### src/rtl/scan_select.sv
// Time-multiplexed channel scanner: prescaled slot timer, masked round-robin
// index, dead-time blanking at slot start, and a hold mode that freezes everything.
module scan_select #(
  parameter int N_CH           = 4,
  parameter int DIV            = 50000,
  parameter int BLANK          = 2,
  parameter int SEL_ACTIVE_LOW = 0
) (
  input  logic                    clk,
  input  logic                    rst,
  input  logic                    en,
  input  logic                    hold,
  input  logic [N_CH-1:0]         mask,
  output logic [N_CH-1:0]         sel,
  output logic [$clog2(N_CH)-1:0] idx,
  output logic                    blank,
  output logic                    step
);

  localparam int IW = $clog2(N_CH);
  localparam int PW = $clog2(DIV);

  localparam logic [PW-1:0]   PRE_LAST = PW'(DIV - 1);
  localparam logic [PW-1:0]   BLANK_W  = PW'(BLANK);
  localparam logic [IW-1:0]   IDX_LAST = IW'(N_CH - 1);
  localparam logic [N_CH-1:0] SEL_IDLE = (SEL_ACTIVE_LOW != 0) ? '1 : '0;
  localparam logic [N_CH-1:0] CH0_BIT  = {1'b1, {(N_CH-1){1'b0}}};

  logic [PW-1:0]   pre_q;
  logic [PW-1:0]   pre_n;
  logic [IW-1:0]   idx_q;
  logic [IW-1:0]   idx_adv;
  logic [IW-1:0]   idx_n;
  logic [IW-1:0]   cand;
  logic            found;
  logic            wrap;
  logic            active;
  logic [N_CH-1:0] sel_n;

  // Search idx+1 .. idx+N_CH-1 cyclically; fall back to idx when nothing else is enabled.
  always_comb begin
    idx_adv = idx_q;
    found   = 1'b0;
    cand    = idx_q;
    for (int unsigned off = 1; off < N_CH; off++) begin
      cand = (cand == IDX_LAST) ? '0 : cand + 1'b1;
      if (!found && mask[cand]) begin
        idx_adv = cand;
        found   = 1'b1;
      end
    end
  end

  always_comb begin
    wrap   = (pre_q == PRE_LAST);
    pre_n  = wrap ? '0 : pre_q + 1'b1;
    idx_n  = wrap ? idx_adv : idx_q;
    active = mask[idx_n] && (pre_n >= BLANK_W);
    // Channel 0 owns the MSB of sel; polarity applied by XOR with the idle level.
    sel_n  = (active ? (CH0_BIT >> idx_n) : '0) ^ SEL_IDLE;
  end

  always_ff @(posedge clk) begin
    if (rst) begin
      pre_q <= '0;
      idx_q <= '0;
      sel   <= SEL_IDLE;
      blank <= 1'b1;
      step  <= 1'b0;
    end else if (!en) begin
      pre_q <= '0;
      sel   <= SEL_IDLE;
      blank <= 1'b1;
      step  <= 1'b0;
    end else if (hold) begin
      step  <= 1'b0;
    end else begin
      pre_q <= pre_n;
      idx_q <= idx_n;
      sel   <= sel_n;
      blank <= !active;
      step  <= wrap;
    end
  end

  assign idx = idx_q;

endmodule

### config.mk
export PLATFORM = ihp-sg13g2
export DESIGN_NAME = scan_select
export DESIGN_NICKNAME = d
export VERILOG_FILES = /design/src/rtl/scan_select.sv
export SDC_FILE = /design/constraint.sdc
export NUM_CORES = 1
export LEC_CHECK = 0
export ABC_AREA = 1
export BUFFER_PORTS_ARGS = -buffer_cell sg13g2_buf_2
export CORE_UTILIZATION = 59
export CTS_CLUSTER_DIAMETER = 80
export CTS_CLUSTER_SIZE = 5
export DETAILED_ROUTE_END_ITERATION = 16
export MAX_ROUTING_LAYER = Metal4
export PLACE_DENSITY = 0.81
export SETUP_SLACK_MARGIN = 0.3
export SYNTH_ARGS = -nofsm -noshare
export SYNTH_HDL_FRONTEND = slang
export SYNTH_SLANG_ARGS = --single-unit
export TNS_END_PERCENT = 5
### constraint.sdc
create_clock -name clk -period 2.2 [get_ports clk]
set_input_delay 0.44 -clock clk [delete_from_list [all_inputs] [get_ports clk]]
set_output_delay 0.44 -clock clk [all_outputs]
set_load 0.02 [all_outputs]
### Word level (Yosys, flattened, before mapping)

Cells that the tools add are included.
W data, S select, Z words.

* add/sub/neg operators: 4
* magnitude comparators: 5
* eq/ne operators: 4
* shifts and indexed selects: 1
* muxes and demuxes: 19
* bitwise logic cells: 2
* reductions and logical operators: 9

Operators by type and width (number)
* $add A16 B1 Y16 const B: 1
* $eq A16 B16 Y1 const B: 1
* $ge A16 B2 Y1 const B: 1
* $mux W16: 1
* $mux W2: 7
* $lt A2 B3 Y1 const B: 4
* $bmux W1 S2: 4
* $add A2 B1 Y2 const B: 3
* $eq A2 B2 Y1 const B: 3
* $mux W1: 6
* $mux W4: 1
* $shr A4 B2 Y4 const A: 1
* $logic_and A1 B1 Y1: 3
* $logic_not A1 Y1: 3
* $reduce_or A3 Y1: 1
* $not A1 Y1: 2
* $reduce_and A2 Y1: 1
* $reduce_or A2 Y1: 1

* register bits after elaboration: 24
* input bits: 8
* output and inout bits: 8
* word-level logic and storage cells: 49

### Logic depth before layout (Yosys ltp)

Gate-level depths: netlist (run 1).

* depth after elaboration: 16
* gate-level depth with buffers: 16
* gate-level depth less buffers: 15

### Worst setup path after synthesis (run 1)

Ideal clock, no wire load.

* kind: in2reg
* from: input mask[2]
* to: register sel[0]
* library setup time: 0.125 ns
* data arrival time: 1.455 ns
* data required time: 2.075 ns
* setup slack: 0.620 ns
* stages on the path: 14
* buffers on the path: 0
* path through: nand2_1 > nor2b_1 > nor2_1 > a21oi_1 > nand2_1 > nand2_1 > nand3_1 > nand2_1 > nand2b_1 > nand2_1 > nor2b_1 > nor2_1 > nor2b_1 > nor3_1

* word-level cells in the longest chain between the ends: 14
* elaborated cells between the ends (all ways): 21
* classes of those cells: shift: 1; mux: 15; reduce/logical: 5

Ends and longest elaborated chain
* start, declared: RTL line 13 `input logic [N_CH-1:0] mask,`
* $bmux W1 S2: RTL line 47 `if (!found && mask[cand]) begin`
* $mux W1 (implied by the code): RTL line 47
* $mux W1: RTL line 47
* $logic_not A1 Y1: RTL line 47
* $logic_and A1 B1 Y1: RTL line 47
* $mux W1: RTL line 47
* $logic_not A1 Y1: RTL line 47
* $logic_and A1 B1 Y1: RTL line 47
* $mux W2: RTL line 47
* $mux W2: RTL line 57 `idx_n = wrap ? idx_adv : idx_q;`
* $bmux W1 S2: RTL line 58 `active = mask[idx_n] && (pre_n >= BLANK_W);`
* $mux W1 (implied by the code): RTL line 58
* $logic_and A1 B1 Y1: RTL line 58
* $mux W4 *: RTL line 60 `sel_n = (active ? (CH0_BIT >> idx_n) : '0) ^ SEL_IDLE;`
* end signal, assigned: RTL line 80 `sel <= sel_n;`
* end, declared: RTL line 14 `output logic [N_CH-1:0] sel,`

Mark *: on every way between the ends. The rest lies on a longest branch, timed or not. The select of a mux whose other input is x is not followed.
A chain may end at the register's enable or synchronous reset.

### Worst setup path in the final report (run 1)

* from: register pre_q[1]
* to: register sel[2]

* word-level cells in the longest chain between the ends: 6
* elaborated cells between the ends (all ways): 10
* classes of those cells: add/sub: 1; order compare: 1; eq/ne: 1; shift: 1; mux: 5; reduce/logical: 1

Ends and longest elaborated chain
* start, declared: RTL line 29 `logic [PW-1:0] pre_q;`
* start signal, assigned: RTL line 78 `pre_q <= pre_n;`
* branches (longest 5 deep; another with $add A16 B1 Y16)
* $mux W4 *: RTL line 60

Mark *: on every way between the ends. The select of a mux whose other input is x is not followed.

==> results of run 1 <==
-- flip-flops by register name, summed over array words and instances, names as in the netlist --
signal  cells
sel         4
idx         2
pre_q      16
blank       1
step        1
-- worst max-delay path: cells and delay by family (launching register included) --
kind	cells	cell delay, ns
and+or+nand+nor	9	0.91
buffers and inverters	3	0.33
DFF	1	0.21
xor gates and xnor gates	1	0.16
-- synth_stat cells, types with 3 or more instances --
cell / number
sg13g2_nand2_1: 35
sg13g2_inv_1: 28
sg13g2_o21ai_1: 25
sg13g2_dfrbpq_1: 24
sg13g2_a21oi_1: 21
sg13g2_nor2_1: 20
sg13g2_nand3_1: 19
sg13g2_nor2b_1: 8
sg13g2_nor3_1: 7
sg13g2_nand2b_1: 6
sg13g2_xnor2_1: 5
sg13g2_buf_1: 4
sg13g2_inv_2: 3
sg13g2_nand3b_1: 3
-- metrics by stage --
step | cells | hold WS [ns] | instance area [sq um] | power (mW) | setup slack (ns)
6_report | 281 | 0.345 | 3370 | 0.901 | 0.429
5_1_grt | 281 | 0.368 | 3370 | 0.942 | 0.259
2_1_floorplan | 251 | 0.311 | 3070 | 0.699 | 0.620
3_3_place_gp | 269 | 0.337 | 3220 | 0.727 | 0.321
3_5_place_dp | 269 | 0.337 | 3220 | 0.728 | 0.253
4_1_cts | 274 | 0.349 | 3290 | 0.902 | 0.360
-- metal layers --
layer	track usage, %	wire length (um)	share of wire, %	up-vias
Metal5	-	0	0	-
Metal4	0.179	261	5.3	0
Metal3	10.3	2070	42	47
Metal2	17.2	2570	52	640
Metal1	-	-	-	846
-- repair_timing --
item	in CTS	in global routing
hold buffers	0	0
resized for setup	0	8
endpoints found under the setup margin	0	6
setup buffers	0	7
-- cell usage in the layout, fill, tap and decap left out, types with 3 or more instances in the layout --
cell type	synthesis	layout
sg13g2_nor2_2	2	3
sg13g2_nor2b_1	8	7
sg13g2_nor3_1	7	5
sg13g2_nor3_2	2	4
sg13g2_nand3_1	19	19
sg13g2_inv_2	3	3
sg13g2_nor2_1	20	19
sg13g2_buf_1	4	16
sg13g2_nand3b_1	3	3
sg13g2_nand2b_1	6	6
sg13g2_nand2_2	2	3
sg13g2_inv_1	28	28
sg13g2_buf_2	2	16
sg13g2_tiehi	1	24
sg13g2_dfrbpq_1	24	22
sg13g2_buf_4	1	5
sg13g2_xnor2_1	5	5
sg13g2_a21oi_1	21	21
sg13g2_o21ai_1	25	25
sg13g2_nand2_1	35	34
-- final cells by class --
class,count,area share (%)
clock buffer,5,2.15
inverter,31,5.17
multi-input combinational,165,44.7
sequential,24,35.0
tie,24,5.17
timing repair buffer,32,7.75
-- power groups by stage --
stage | clock network, mW | registers [mW] | logic (mW)
after floorplan | 0 | 0.623 | 0.0762
after global placement | 0 | 0.622 | 0.105
after detailed placement | 0 | 0.623 | 0.106
after CTS | 0.181 | 0.615 | 0.106
after global routing | 0.199 | 0.616 | 0.127
final | 0.174 | 0.616 | 0.111
-- worst min-delay path by stage --
stage	startpoint	slack, ns	cells after the start	end
final	pre_q[6]$_SDFFE_PP0N_	0.35	2	pre_q[6]$_SDFFE_PP0N_
after global routing	pre_q[6]$_SDFFE_PP0N_	0.37	2	pre_q[6]$_SDFFE_PP0N_
after CTS	pre_q[6]$_SDFFE_PP0N_	0.35	2	pre_q[6]$_SDFFE_PP0N_
after detailed placement	pre_q[6]$_SDFFE_PP0N_	0.34	2	pre_q[6]$_SDFFE_PP0N_
after global placement	pre_q[8]$_SDFFE_PP0N_	0.34	2	pre_q[8]$_SDFFE_PP0N_
after floorplan	pre_q[11]$_SDFFE_PP0N_	0.31	2	pre_q[11]$_SDFFE_PP0N_
-- cells by family after synthesis --
group           Yosys count
xor+xnor                  7
compound gates           49
flops                    24
other cells               1
simple gates            109
buf+inv                  38
==> impl_table.tex, run 1 <==
\begin{tabular}{lr}
\hline
Metric & Value \\
\hline
\multicolumn{2}{l}{\textbf{Critical path}} \\
Worst setup path startpoint & pre\_q[1]\$\_SDFFE\_PP0N\_ \\
Delay of the slowest critical-path stage & 0.21 ns \\
Worst setup path end & sel[2]\$\_SDFFE\_PP0N\_ \\
Critical-path maximum fanout & 4 \\
Worst R2R Setup Slack & 0.43 ns \\
Critical path class & reg2reg \\
Launching element type of the critical path & flop \\
Arrival time of data at the critical path endpoint & 1.83 ns \\
Reg2Reg Depth & 13 \\
Worst endpoint required time & 2.25 ns \\
RR Endpoint & sel[2]\$\_SDFFE\_PP0N\_ \\
Library cell contributing the largest single delay on the critical path & sg13g2\_dfrbpq\_2 \\
Reg2Reg Launch Point & pre\_q[1]\$\_SDFFE\_PP0N\_ \\
Crit path cell chain & nand2\_2 -> nor3\_2 -> buf\_1 -> nand3\_1 -> inv\_1 -> nand2\_1 -> xnor2\_1 -> buf\_1 -> nor2\_1 -> nand2\_1 -> nand3\_1 -> nor2b\_2 -> nor3\_2 \\
Critical Path Sink Type & flop \\
\multicolumn{2}{l}{\textbf{Clocking}} \\
TritonCTS clock tree & done \\
Clock input transition at the sequential cells of the worst setup and hold paths & 0.04 ns \\
Number of sinks on the clock net & 24 \\
Clock buffer depth & 2 \\
Clock buffers created by TritonCTS & 5 \\
Clock latency on the worst-skew pair & 0.19 ns \\
Root buffer cell & sg13g2\_buf\_4 \\
Number of levels the H-tree was split into & 2 \\
\multicolumn{2}{l}{\textbf{Power}} \\
Switching share of power & 18.9\% \\
Switching power & 170 uW \\
Sequential fraction of design power & 68.4\% \\
Combinational share of power & 12.3\% \\
Internal power of the cells & 730 uW \\
Clock network fraction of total power & 19.3\% \\
Power density over the cells & 267 nW/um\^{}2 \\
Leakage power figure & 96.7 nW \\
Peak supply drop & 0.00217 V \\
\multicolumn{2}{l}{\textbf{Floorplan}} \\
Overall die height & 105 um \\
Number of I/O pins & 16 \\
Die ar. & 11100 sq um \\
Std-Cell Core Area & 4740 sq um \\
Tap cell count & 0 \\
Number of rows in the core area & 18 \\
Die X-Extent & 105 um \\
Initial standard-cell utilization of the core & 61.3\% \\
\multicolumn{2}{l}{\textbf{STA}} \\
Setup clock skew after layout & 0.00702 ns \\
Post-Route Setup TNS & 0 ns \\
Hold violation count in the final report & 0 \\
Actual slew at the worst max-slew pin & 0.210 ns \\
Maximum achievable frequency & 565 MHz \\
Max-fanout violation count & 0 \\
Number of pins with negative max-slew slack in the final report & 0 \\
Setup repair after global routing missed its margin & false \\
Remaining max-slew budget at the tightest pin & 91.6\% \\
Shortest period the worst path allows & 1.77 ns \\
Final cycle utilization of the critical path & 80.5\% \\
Final setup violating endpoints & 0 \\
\multicolumn{2}{l}{\textbf{GRT}} \\
Antenna violations before repair & 0 \\
Number of global-route vias before repair & 1526 \\
Global-route congestion overflow total & 0 \\
Total global-route track usage & 9.31\% \\
Global-route wire length before repair & 8290 um \\
Pin count of the biggest net entering global routing & 9 \\
\multicolumn{2}{l}{\textbf{Synth}} \\
Multiplexer area fraction after synthesis & 0\% \\
Number of different library cells in the post-synthesis netlist & 26 \\
Leading cell types by total area after synthesis & sg13g2\_dfrbpq\_1 41\%, sg13g2\_nand2\_1 8.8\%, sg13g2\_o21ai\_1 7.8\% \\
Cell count after synthesis & 228 \\
Share of the yosys chip area belonging to registers & 40.5\% \\
Area share of xor/xnor cells in the synthesized design & 3.50\% \\
Flop and latch count out of synthesis & 24 \\
Simple-gate portion of the synthesized area & 32.0\% \\
Post-synthesis area per instance & 12.7 sq um \\
Main synth FF type & sg13g2\_dfrbpq\_1 \\
Dominant combinational cell family by area after synthesis & simple AND/OR/NAND/NOR gates \\
Cell taking the most area after synthesis & sg13g2\_dfrbpq\_1 \\
Cell area after synthesis & 2900 sq um \\
Synthesized-area fraction occupied by ao, oa, aoi and oai cells & 15.6\% \\
Top-area cell type share of the netlist area & 40.5\% \\
Synthesis Warnings & 1 \\
\multicolumn{2}{l}{\textbf{Status}} \\
Status & finished clean \\
\multicolumn{2}{l}{\textbf{Drt}} \\
Post-detailed-route DRC marker count & 0 \\
Post-detailed-routing wire length & 4900 um \\
Routed wirelength normalized by instance count & 17.4 um \\
First-pass iteration count of the detailed router & 4 \\
Number of vias after detailed routing & 1533 \\
Via/cell ratio & 5.46 \\
DRT antenna net count & 0 \\
Starting DRC count in detailed routing & 92 \\
\multicolumn{2}{l}{\textbf{Cells and area}} \\
Diode count & 0 \\
Final net count & 291 \\
Core occupancy in the finished layout & 71.1\% \\
P\&R area growth vs syn & 16.1\% \\
Footprint of the multi-input gates & 1510 sq um \\
Sequential standard cell area & 1180 sq um \\
Layout cell share with drive strength beyond 1 & 13.2\% \\
Fill cell total of the finished layout & 257 \\
\multicolumn{2}{l}{\textbf{Min path}} \\
Hold WC Path Type & reg2reg \\
\multicolumn{2}{l}{\textbf{Flow run}} \\
Max\_cap viols & 0 \\
\multicolumn{2}{l}{\textbf{Placed design}} \\
Final weighted congestion of routability-driven global placement & 0.533 \\
Estimated wirelength of the detail-placed design & 3780 um \\
Count of input and output buffers & 15 \\
\hline
\end{tabular}
Power figures use the tool's default switching activity.
==> inputs of run 2 (changes only) <==
Settings changed: ABC_AREA 1 to 0, CORE_UTILIZATION 59 to 53, PLACE_DENSITY 0.81 to 0.77.
Clock period 2.2 ns to 1.6 ns, I/O delays scaled along.
==> run 2 against run 1 <==
Against the previous run:
- critical path depth down 3
- combinational power down 49%
- largest cell class unchanged
- global-route usage rose by 0.78 points
- via count increased by 2.9%
==> impl_table.tex, run 2 <==
\begin{tabular}{lr}
\hline
Metric & Value \\
\hline
\multicolumn{2}{l}{\textbf{Clocking}} \\
Number of sinks on the clock net & 24 \\
Clock latency on the worst-skew pair & 0.20 ns \\
Root buffer cell & sg13g2\_buf\_4 \\
Clock buffers created by TritonCTS & 5 \\
Clock buffer depth & 2 \\
TritonCTS clock tree & done \\
Number of levels the H-tree was split into & 2 \\
Clock input transition at the sequential cells of the worst setup and hold paths & 0.05 ns \\
\multicolumn{2}{l}{\textbf{Power}} \\
Sequential fraction of design power & 71.1\% \\
Switching share of power & 15.3\% \\
PnR Total Power & 1.14 mW \\
Clock network fraction of total power & 23.9\% \\
Switching power & 174 uW \\
Leakage power figure & 107 nW \\
Internal power of the cells & 967 uW \\
Combinational share of power & 5.0\% \\
Peak supply drop & 0.00429 V \\
Power density over the cells & 337 nW/um\^{}2 \\
\multicolumn{2}{l}{\textbf{Drt}} \\
DRT antenna net count & 0 \\
First-pass iteration count of the detailed router & 4 \\
Via/cell ratio & 6.16 \\
Post-detailed-routing wire length & 5420 um \\
Number of vias after detailed routing & 1578 \\
Routed wirelength normalized by instance count & 21.2 um \\
Post-detailed-route DRC marker count & 0 \\
Starting DRC count in detailed routing & 156 \\
\multicolumn{2}{l}{\textbf{Flow run}} \\
Max\_cap viols & 0 \\
\multicolumn{2}{l}{\textbf{Cells and area}} \\
Final net count & 263 \\
Most common library cell in the layout ignoring fill and taps & sg13g2\_buf\_1 \\
Top library cells by usage in the layout, fill and taps aside & 28 x sg13g2\_buf\_1, 26 x sg13g2\_nor2\_1, 24 x sg13g2\_tiehi, 19 x sg13g2\_buf\_2, 16 x sg13g2\_dfrbpq\_1 \\
Layout cell share with drive strength beyond 1 & 17.6\% \\
Register with the most flip-flops & pre\_q \\
Core occupancy in the finished layout & 69.5\% \\
Largest register FFs & 16 \\
Fill cell total of the finished layout & 236 \\
P\&R area growth vs syn & 22.4\% \\
Diode count & 0 \\
\multicolumn{2}{l}{\textbf{GRT}} \\
Total global-route track usage & 10.1\% \\
Antenna violations before repair & 0 \\
Global-route wire length before repair & 9510 um \\
Global-route congestion overflow total & 0 \\
Number of global-route vias before repair & 1600 \\
Pin count of the biggest net entering global routing & 9 \\
\multicolumn{2}{l}{\textbf{STA}} \\
Remaining max-slew budget at the tightest pin & 91.0\% \\
Hold violation count in the final report & 0 \\
Setup repair after global routing missed its margin & true \\
Setup clock skew after layout & 0.00876 ns \\
Max-fanout violation count & 0 \\
Minimum hold slack & 0.272 ns \\
Number of pins with negative max-slew slack in the final report & 0 \\
Final setup violating endpoints & 0 \\
Actual slew at the worst max-slew pin & 0.226 ns \\
Shortest period the worst path allows & 1.46 ns \\
Post-Route Setup TNS & 0 ns \\
Maximum achievable frequency & 684 MHz \\
Final cycle utilization of the critical path & 91.4\% \\
Final Worst Setup Slack & 0.138 ns \\
\multicolumn{2}{l}{\textbf{Synth}} \\
Synthesis Warnings & 1 \\
Count leader, synth & sg13g2\_nor2\_1 \\
Cell area after synthesis & 2770 sq um \\
Number of different library cells in the post-synthesis netlist & 30 \\
Cell count after synthesis & 188 \\
Main synth FF type & sg13g2\_dfrbpq\_1 \\
Flop and latch count out of synthesis & 24 \\
Leading cell types by total area after synthesis & sg13g2\_dfrbpq\_1 43\%, sg13g2\_nor2\_1 7.1\%, sg13g2\_a21oi\_1 4.3\% \\
Top-area cell type share of the netlist area & 42.5\% \\
Post-synthesis area per instance & 14.7 sq um \\
Commonest cells in the synthesized netlist & 27 x sg13g2\_nor2\_1, 24 x sg13g2\_dfrbpq\_1, 16 x sg13g2\_nand2\_1 \\
Share of the yosys chip area belonging to registers & 42.5\% \\
Cell taking the most area after synthesis & sg13g2\_dfrbpq\_1 \\
\multicolumn{2}{l}{\textbf{Placed design}} \\
Estimated wirelength of the detail-placed design & 3990 um \\
Setup slack at placement & -0.0452 ns \\
Final weighted congestion of routability-driven global placement & 0.574 \\
Count of input and output buffers & 15 \\
\multicolumn{2}{l}{\textbf{Critical path}} \\
Launching element type of the critical path & flop \\
Critical Path Sink Type & flop \\
Critical-path maximum fanout & 5 \\
Critical path class & reg2reg \\
Arrival time of data at the critical path endpoint & 1.54 ns \\
Worst R2R Setup Slack & 0.14 ns \\
Worst endpoint required time & 1.68 ns \\
\multicolumn{2}{l}{\textbf{Floorplan}} \\
Overall die height & 107 um \\
Number of I/O pins & 16 \\
Number of rows in the core area & 18 \\
Tap cell count & 0 \\
Die ar. & 11500 sq um \\
Std-Cell Core Area & 4870 sq um \\
Initial standard-cell utilization of the core & 56.8\% \\
Die X-Extent & 107 um \\
\multicolumn{2}{l}{\textbf{Status}} \\
Status & finished clean \\
\multicolumn{2}{l}{\textbf{Min path}} \\
Hold WC Path Type & in2reg \\
\hline
\end{tabular}
-- run 2: per-stage QoR --
stage                     cell area [sq um]  instances
after detailed placement               3100        232
after global placement                 3100        232
after floorplan                        2940        211
after global routing                   3380        256
after CTS                              3380        256
final                                  3380        256
-- run 2: power by group through the flow --
stage	Clock (mW)	Combinational (mW)	Sequential (mW)
after floorplan	0	0.0316	0.822
final	0.273	0.0570	0.811
after global routing	0.306	0.0642	0.810
after detailed placement	0	0.0514	0.822
after global placement	0	0.0499	0.822
after CTS	0.284	0.0546	0.811
-- run 2: critical path, cell delays in order, from the launching register on --
cell and delay, ns:
sg13g2_dfrbpq_2 0.20, sg13g2_and4_2 0.20, sg13g2_nand4_1 0.14, sg13g2_buf_1 0.12
sg13g2_buf_1 0.08, sg13g2_or2_1 0.16, sg13g2_o21ai_1 0.07, sg13g2_nand4_1 0.14
sg13g2_nand3_1 0.07, sg13g2_buf_4 0.11, sg13g2_or3_1 0.08
-- run 2: cell families after synthesis --
group,Yosys count,synth area share (%)
XOR/XNOR,12,6.30
multiplexers,1,0.656
AND/OR/NAND/NOR,103,34.1
AO/OA/AOI/OAI,35,12.5
buffers and inverters,12,3.67
flip-flops,24,42.5
other,1,0.262
-- run 2: area by class of cell --
| class | count | area (sq um) | share of cell area, % |
|---|---|---|---|
| Clock buffer | 8 | 94.3 | 2.79 |
| Sequential cell | 24 | 1190 | 35.2 |
| Tie cell | 24 | 174 | 5.15 |
| Multi-Input combinational cell | 151 | 1530 | 45.4 |
| Inverter | 4 | 21.8 | 0.643 |
| Timing Repair Buffer | 45 | 368 | 10.9 |
-- run 2: worst paths after layout --
path,startpoint,endpoint,depth (start not counted)
max,pre_q[3]$_SDFFE_PP0N_,blank$_SDFFE_PP1N_,10
min,rst,idx[1]$_SDFFE_PP0P_,2
max reg2reg,pre_q[3]$_SDFFE_PP0N_,blank$_SDFFE_PP1N_,10
min reg2reg,pre_q[0]$_SDFFE_PP0N_,pre_q[0]$_SDFFE_PP0N_,2
-- run 2: layer usage --
metal	global-route usage [%]	routed length, um	vias to the layer above
Metal3	10.4	2270	66
Metal1	-	-	803
Metal2	19.6	2870	709
Metal4	0.170	286	0
Metal5	-	0	-
-- run 2: what timing repair did --
action / CTS / global route
resized for setup: 15 / 1
pin swaps: 14 / 5
hold buffers: 0 / 0
endpoints found under the setup margin: 10 / 14
setup buffers: 16 / 0
==> inputs of run 3 (changes only) <==
Settings changed: CORE_UTILIZATION 53 to 60, PLACE_DENSITY 0.77 to 0.82.
Clock period 1.6 ns to 1.8 ns, I/O delays scaled along.
==> run 3 against run 2 <==
Against the previous run:
- cell count up 1.6%
- register-to-register slack improved by 0.16 ns
- critical path type unchanged
- clock-buffer cell count stayed put
==> impl_table.tex, run 3 (synthesized netlist as in run 2, its figures left out) <==
\begin{tabular}{lr}
\hline
Metric & Value \\
\hline
\multicolumn{2}{l}{\textbf{Clocking}} \\
TritonCTS clock tree & done \\
Root buffer cell & sg13g2\_buf\_2 \\
Clock input transition at the sequential cells of the worst setup and hold paths & 0.07 ns \\
Number of levels the H-tree was split into & 2 \\
Hold Buf Count CTS & 0 \\
Clock buffers created by TritonCTS & 5 \\
Clock buffer depth & 2 \\
Clock latency on the worst-skew pair & 0.20 ns \\
Number of sinks on the clock net & 24 \\
\multicolumn{2}{l}{\textbf{STA}} \\
Max-fanout violation count & 0 \\
Final setup violating endpoints & 0 \\
Post-Route Setup TNS & 0 ns \\
Remaining max-slew budget at the tightest pin & 89.6\% \\
Maximum achievable frequency & 666 MHz \\
Hold violation count in the final report & 0 \\
Final cycle utilization of the critical path & 83.4\% \\
Shortest period the worst path allows & 1.50 ns \\
Minimum hold slack & 0.301 ns \\
Actual slew at the worst max-slew pin & 0.261 ns \\
Setup repair after global routing missed its margin & true \\
Number of pins with negative max-slew slack in the final report & 0 \\
Setup clock skew after layout & 0.0112 ns \\
\multicolumn{2}{l}{\textbf{Power}} \\
Clock network fraction of total power & 19.5\% \\
Peak supply drop & 0.00221 V \\
Sequential fraction of design power & 74.9\% \\
Combinational share of power & 5.6\% \\
Power density over the cells & 282 nW/um\^{}2 \\
Switching share of power & 15.5\% \\
Leakage power figure & 73.2 nW \\
Internal power of the cells & 809 uW \\
Switching power & 148 uW \\
\multicolumn{2}{l}{\textbf{Floorplan}} \\
Number of rows in the core area & 17 \\
Std-Cell Core Area & 4320 sq um \\
Die X-Extent & 103 um \\
Die ar. & 10600 sq um \\
Overall die height & 103 um \\
Tap cell count & 0 \\
Number of I/O pins & 16 \\
Initial standard-cell utilization of the core & 64.0\% \\
\multicolumn{2}{l}{\textbf{Placed design}} \\
Count of input and output buffers & 15 \\
Estimated wirelength of the detail-placed design & 4050 um \\
Final weighted congestion of routability-driven global placement & 0.578 \\
\multicolumn{2}{l}{\textbf{Critical path}} \\
Worst R2R Setup Slack & 0.30 ns \\
Launching element type of the critical path & flop \\
Library cell contributing the largest single delay on the critical path & sg13g2\_dfrbpq\_1 \\
Reg2Reg Depth & 7 \\
Worst setup path startpoint & pre\_q[11]\$\_SDFFE\_PP0N\_ \\
Critical Path Sink Type & flop \\
Critical path class & reg2reg \\
Reg2Reg Launch Point & pre\_q[11]\$\_SDFFE\_PP0N\_ \\
Critical-path maximum fanout & 5 \\
Delay of the slowest critical-path stage & 0.23 ns \\
Arrival time of data at the critical path endpoint & 1.59 ns \\
RR Endpoint & blank\$\_SDFFE\_PP1N\_ \\
Crit path cell chain & nor3\_2 -> nand4\_1 -> buf\_1 -> o21ai\_1 -> nand2\_1 -> nor4\_2 -> or3\_1 \\
Worst endpoint required time & 1.89 ns \\
Worst setup path end & blank\$\_SDFFE\_PP1N\_ \\
\multicolumn{2}{l}{\textbf{Cells and area}} \\
P\&R area growth vs syn & 22.6\% \\
Largest register FFs & 16 \\
Diode count & 0 \\
Final net count & 267 \\
Fill cell total of the finished layout & 192 \\
Most common library cell in the layout ignoring fill and taps & sg13g2\_buf\_1 \\
Top library cells by usage in the layout, fill and taps aside & 31 x sg13g2\_buf\_1, 26 x sg13g2\_nor2\_1, 25 x sg13g2\_buf\_2, 24 x sg13g2\_tiehi, 16 x sg13g2\_nand2\_1 \\
Footprint of the multi-input gates & 1530 sq um \\
Sequential standard cell area & 1190 sq um \\
Register with the most flip-flops & pre\_q \\
Layout cell share with drive strength beyond 1 & 18.1\% \\
\multicolumn{2}{l}{\textbf{Drt}} \\
Starting DRC count in detailed routing & 202 \\
Post-detailed-routing wire length & 5640 um \\
Post-detailed-route DRC marker count & 0 \\
Routed wirelength normalized by instance count & 21.7 um \\
First-pass iteration count of the detailed router & 4 \\
Via/cell ratio & 6.35 \\
Number of vias after detailed routing & 1650 \\
DRT antenna net count & 0 \\
\multicolumn{2}{l}{\textbf{Status}} \\
Status & finished clean \\
\multicolumn{2}{l}{\textbf{GRT}} \\
Global-route congestion overflow total & 0 \\
Antenna violations before repair & 0 \\
Pin count of the biggest net entering global routing & 9 \\
Global-route wire length before repair & 8820 um \\
Total global-route track usage & 10.3\% \\
Number of global-route vias before repair & 1517 \\
\multicolumn{2}{l}{\textbf{Min path}} \\
Launch point of the worst hold path & rst \\
Hold WC Path Type & in2reg \\
\multicolumn{2}{l}{\textbf{Flow run}} \\
Max\_cap viols & 0 \\
\hline
\end{tabular}
==> run 3: power by group through the flow <==
stage | Clock, mW | Combinational, mW | Sequential (mW)
finish | 0.186 | 0.0538 | 0.716
global route | 0.211 | 0.0598 | 0.714
CTS | 0.192 | 0.0500 | 0.715
detailed placement | 0 | 0.0467 | 0.731
global placement | 0 | 0.0437 | 0.730
floorplan | 0 | 0.0281 | 0.731
==> run 3: per-stage QoR <==
step,setup slack (ns),cell area [sq um],total power [mW],instances,utilization [%]
after floorplan,0.307,2940,0.759,211,-
after global placement,0.204,3070,0.774,229,71.2
after detailed placement,0.0594,3070,0.777,229,71.2
after CTS,0.300,3230,0.958,243,74.7
after global routing,0.188,3390,0.985,260,78.5
final,0.299,3390,0.957,260,78.5
==> run 3: final cells by class <==
cell class                 instances  share of cell area, %
multi-input combinational        151                   45.2
sequential                        24                   35.2
timing repair buffer              49                   11.8
tie                               24                   5.14
clock buffer                       8                   1.98
inverter                           4                  0.696
==> run 3: worst min-delay path by stage <==
stage,end,cells after the start
after CTS,idx[1]$_SDFFE_PP0P_,2
after global placement,pre_q[15]$_SDFFE_PP0N_,2
final,idx[1]$_SDFFE_PP0P_,2
after detailed placement,sel[2]$_SDFFE_PP0N_,2
after global routing,idx[1]$_SDFFE_PP0P_,2
after floorplan,pre_q[15]$_SDFFE_PP0N_,2
==> run 3: timing repair <==
item,in CTS,in global routing
pin swaps,6,14
setup endpoints to repair,5,7
setup buffers,6,17
resized for setup,5,12
==> run 3: critical path, delay by kind of cell, from the launching register on <==
kind,cells,cell delay (ns)
buf+inv,1,0.11
simple gates,5,0.89
flops,1,0.23
compound gates,1,0.16
==> run 3: metal layers <==
metal	wire length (um)	up-vias	global-route usage, %
Metal3	2240	117	10.3
Metal4	579	0	0.461
Metal5	0	-	-
Metal2	2820	729	20.1
Metal1	-	804	-
